### src/rtl/down_counter_pkg.sv
// Shared types and constants for the loadable countdown timer.
package down_counter_pkg;

    typedef enum logic [1:0] {
        IDLE = 2'd0,
        RUN  = 2'd1,
        HOLD = 2'd2
    } state_t;

    localparam int DEFAULT_WIDTH = 12;

endpackage

### src/rtl/down_counter.sv
// Loadable countdown timer with a one-cycle done pulse at terminal count.
// Optional build macro DOWN_COUNTER_AUTO_RELOAD_EN: terminal count reloads the
// last loaded value and keeps running, giving a periodic done pulse.
//
// state | meaning
// ------+--------------------------------------------------
// IDLE  | no countdown; count holds (normally 0), enable ignored
// RUN   | counting down one per enabled edge
// HOLD  | countdown paused by enable=0, count held
module down_counter
    import down_counter_pkg::*;
#(
    parameter int WIDTH = DEFAULT_WIDTH
) (
    input  logic             clk,
    input  logic             reset,
    input  logic             load,
    input  logic [WIDTH-1:0] load_value,
    input  logic             enable,
    output logic [WIDTH-1:0] count,
    output logic             busy,
    output logic             zero,
    output logic             done
);

    state_t           state;
    state_t           state_next;
    logic [WIDTH-1:0] count_next;
    logic             done_next;
`ifdef DOWN_COUNTER_AUTO_RELOAD_EN
    logic [WIDTH-1:0] reload;
    logic [WIDTH-1:0] reload_next;
`endif

    // State, count, done (and reload) registers with async active-low reset.
    always_ff @(posedge clk or negedge reset) begin
        if (!reset) begin
            state  <= IDLE;
            count  <= '0;
            done   <= 1'b0;
`ifdef DOWN_COUNTER_AUTO_RELOAD_EN
            reload <= '0;
`endif
        end else begin
            state  <= state_next;
            count  <= count_next;
            done   <= done_next;
`ifdef DOWN_COUNTER_AUTO_RELOAD_EN
            reload <= reload_next;
`endif
        end
    end

    // Next-state: load beats decrement; a load abandons any countdown silently.
    always_comb begin
        state_next = state;
        count_next = count;
        done_next  = 1'b0;
`ifdef DOWN_COUNTER_AUTO_RELOAD_EN
        reload_next = reload;
`endif
        if (load) begin
            count_next = load_value;
`ifdef DOWN_COUNTER_AUTO_RELOAD_EN
            reload_next = load_value;
`endif
            if (load_value == '0) begin
                state_next = IDLE;
                done_next  = 1'b1;
            end else begin
                state_next = RUN;
            end
        end else begin
            case (state)
                IDLE: state_next = IDLE;
                RUN, HOLD: begin
                    if (!enable) begin
                        state_next = HOLD;
                    end else if (count == WIDTH'(1)) begin
                        done_next = 1'b1;
`ifdef DOWN_COUNTER_AUTO_RELOAD_EN
                        count_next = reload;
                        state_next = RUN;
`else
                        count_next = '0;
                        state_next = IDLE;
`endif
                    end else if (count == '0) begin
                        // Never decrement through zero; drop back to idle.
                        state_next = IDLE;
                    end else begin
                        count_next = count - WIDTH'(1);
                        state_next = RUN;
                    end
                end
                default: state_next = IDLE;
            endcase
        end
    end

    // Status outputs decoded from the registered state and count.
    always_comb begin
        busy = (state == RUN) || (state == HOLD);
        zero = (count == '0);
    end

endmodule

### config.mk
export PLATFORM = ihp-sg13g2
export DESIGN_NAME = down_counter
export DESIGN_NICKNAME = d
export VERILOG_FILES = /design/src/rtl/down_counter_pkg.sv /design/src/rtl/down_counter.sv
export SDC_FILE = /design/constraint.sdc
export NUM_CORES = 1
export LEC_CHECK = 0
export BUFFER_PORTS_ARGS = -buffer_cell sg13g2_buf_2
export CORE_AREA = 20 20 83 86
export DETAILED_ROUTE_END_ITERATION = 6
export DIE_AREA = 0 0 103 106
export GPL_TIMING_DRIVEN = 0
export PLACE_DENSITY = 0.67
export SYNTH_ARGS = -nofsm -noshare
export SYNTH_HDL_FRONTEND = slang
export SYNTH_SLANG_ARGS = --single-unit
export TNS_END_PERCENT = 30
### constraint.sdc
create_clock -name clk -period 2.7 [get_ports clk]
set_clock_uncertainty 0.15 [all_clocks]
set_input_delay 0.405 -clock clk [delete_from_list [all_inputs] [get_ports clk]]
set_output_delay 0.405 -clock clk [all_outputs]
set_load 0.005 [all_outputs]
==> results.yml <==
outcome:
  outcome: "complete, no violations"
floorplanning:
  taps: 0
  fp.dieH_um: 106
  rows: 16
  core-area_um2: 3774
  dieArea_um2: 10920
  dieWidth_um: 103
  ios: 31
  initial_core_util_pct: 42.79
cells_and_area:
  design_area_um2: 1981
  area_growth_pct: 22.70
  fillers: 249
  multi_input_area_um2: 807.4
  drive_above_1_share_pct: 25.83
  final-seq-area_um2: 734.8
  antennaDiodeCount: 0
  nets: 168
global_routing:
  grt_max_degree: 9
  overflow: 0
  antenna_found_initial: 0
  grt_pass1_vias: 947
  track_usage_pct: 5.211
  grt_pass1_wl_um: 5954
route:
  viasPerCell: 6.146
  firstDrtPassIters: 4
  wl_per_cell_um: 25.84
  via_count: 928
  wl_metal3_um: 1760
  ant_nets: 0
  drt-total-wl_um: 3902
  wl_metal4_um: 95
  drtIter0Drc: 68
  wl_metal2_um: 2029
  drc: 0
power:
  vdd_drop_max_uv: 2009
  cellPowerDensity_nw_per_um2: 252.2
  p_leak_nw: 116.0
clock_network:
  post_cts_resized: 0
  clockBufferDepth: 2
  numCtsBuffers: 5
  holdBufCountCts: 0
  clock-root-buffer: "buf_2"
  post-cts-setup-buffers: 0
  clk_pin_slew_worst_paths_ns: 0.05
  cts.sinks: 15
  cts_tree: "built"
  clk_latency_ns: 0.19
  h-tree-depth: 2
logic_synthesis:
  synth_top_area_share_pct: 45.51
  synth_cells: 109
  yosys.area.top_type: "dfrbpq_1"
  syn_area_per_cell_um2: 14.81
  synth_comb_area_leader: "simple AND/OR/NAND/NOR gates"
  synth_xor_area_share_pct: 0.8990
  synthMuxAreaShare_pct: 0
  synth-seq-area-share_pct: 45.51
  synth-simple-area-share_pct: 37.08
  synth_area_um2: 1615
  ys_ff_latch: 15
  ys.flop_type: "dfrbpq_1"
  synth_fp_nets: 125
  synth_area_leaders: "dfrbpq_1 (46%), nand3_1 (5.6%), nor2b_1 (4.5%), nand2_1 (4.0%), a22oi_1 (4.0%)"
  synth_common_cells: "dfrbpq_1 (15), nand3_1 (10), nand2_1 (9)"
  ys_types: 24
  synth_most_common_cell: "dfrbpq_1"
  synth_compound_area_share_pct: 12.01
  synth_warnings: 1
worst_hold_path:
  hold_path.class: "flip-flop to flip-flop"
setup_path:
  cp-end-kind: "primary output"
  worstPathMaxFanout: 7
  crit_chain: "nor4_2, nand3_1, nor2_1, buf_2"
  rrSetupSlack_ns: 1.33
  crit_slowest_cell: "nand3_1"
  cp.required_ns: 2.14
  timing_worst_setup_path_type: "flip-flop to primary output"
  critPathMaxStageDelay_ns: 0.29
  cp-start-kind: "flip-flop"
  arrival_ns: 1.23
sta:
  setup_viol: 0
  hold_viol: 0
  setup_ws_ns: 0.9197
  timing.fmax_mhz: 561.7
  fin_crit_sh_pct: 65.94
  max_slew.worst_pin.slew_ns: 0.2674
  fin_tns_setup_ns: 0
  slew_viol_final: 0
  maxSlewHeadroom_pct: 89.33
  drv_fanout: 0
  rsz0062_at_grt: "no"
  whs_ns: 0.2246
  final.min_clock_period_ns: 1.780
placement:
  dpl_worst_slack_ns: 1.116
  hpwl_um: 3163
  io_buffers: 30
  dpl_cell_area_um2: 1931
  routabilityCongestion: 0.5151
flow_run:
  drv_cap: 0
## flip-flops by register name, summed over array words and instances, names as in the netlist
signal  count
done        1
count      12
state       2
## layout by cell type, fill, tap and decap left out
| cell type | instances |
|---|---|
| o21ai_1 | 6 |
| and2_1 | 2 |
| buf_1 | 10 |
| nor2b_1 | 8 |
| nand2b_1 | 3 |
| nor4_1 | 5 |
| xor2_1 | 1 |
| a22oi_1 | 6 |
| nand3b_1 | 2 |
| buf_2 | 35 |
| nor3_1 | 4 |
| nand3_1 | 10 |
| nor4_2 | 2 |
| or4_1 | 2 |
| dfrbpq_1 | 15 |
| nand2_1 | 9 |
| nor2_1 | 8 |
| nand4_1 | 3 |
| a21oi_1 | 5 |
| a221oi_1 | 2 |
| or2_1 | 1 |
| and3_1 | 1 |
| nor2b_2 | 1 |
| or2_2 | 1 |
| inv_1 | 9 |
## cell type report
cell class              instances  area share (%)
inverters                       8           2.198
repair buffers                 36           15.93
plain buffers                   4           1.465
flip-flops and latches         15           37.09
clock buffers                   5           2.289
multi-input cells              82           40.75
clock inverters                 1          0.2747
## worst max-delay path, delay by kind of cell, from the launching register on
kind          cells  cell delay [ns]
flops             1             0.24
simple gates      3             0.70
buf+inv           1             0.11
## metal layers
| layer | global-route usage, % | vias up | part of all wire [%] |
|---|---|---|---|
| Metal1 | - | 485 | - |
| Metal2 | 12.97 | 419 | 52 |
| Metal3 | 8.525 | 22 | 45 |
| Metal4 | 0 | 2 | 2.4 |
| Metal5 | 0 | - | 0.41 |
## kinds of logic (layout without fill, tap and decap cells)
kind of cell | after synthesis | after routing
AOI/OAI and AO/OA | 19 | 19
xor gates and xnor gates | 1 | 1
buffers and inverters | 12 | 54
DFF | 15 | 15
and+or+nand+nor | 62 | 62
## through the flow
step,util (%),power (mW),instances
5_1_grt,52.50,0.5208,151
3_3_place_gp,50.00,0.4108,139
3_5_place_dp,51.15,0.4158,145
2_1_floorplan,-,0.3734,109
6_report,52.50,0.4997,151
4_1_cts,52.50,0.5025,151
## final timing paths
check,start,depth (start not counted),to
worst max register to register,count[4],4,done
min in group asynchronous,reset,2,count[1]
worst max-delay path,count[4],4,zero
worst min register to register,count[11],2,count[11]
max in group asynchronous,reset,2,state[1]
worst min-delay path,count[11],2,count[11]
## power by group
group          internal [mW]  switching, mW
sequential             0.318         0.0156
combinational         0.0377         0.0406
clock                 0.0376         0.0500
total                  0.393          0.106
Note: power is estimated with default switching activity, not from simulation.
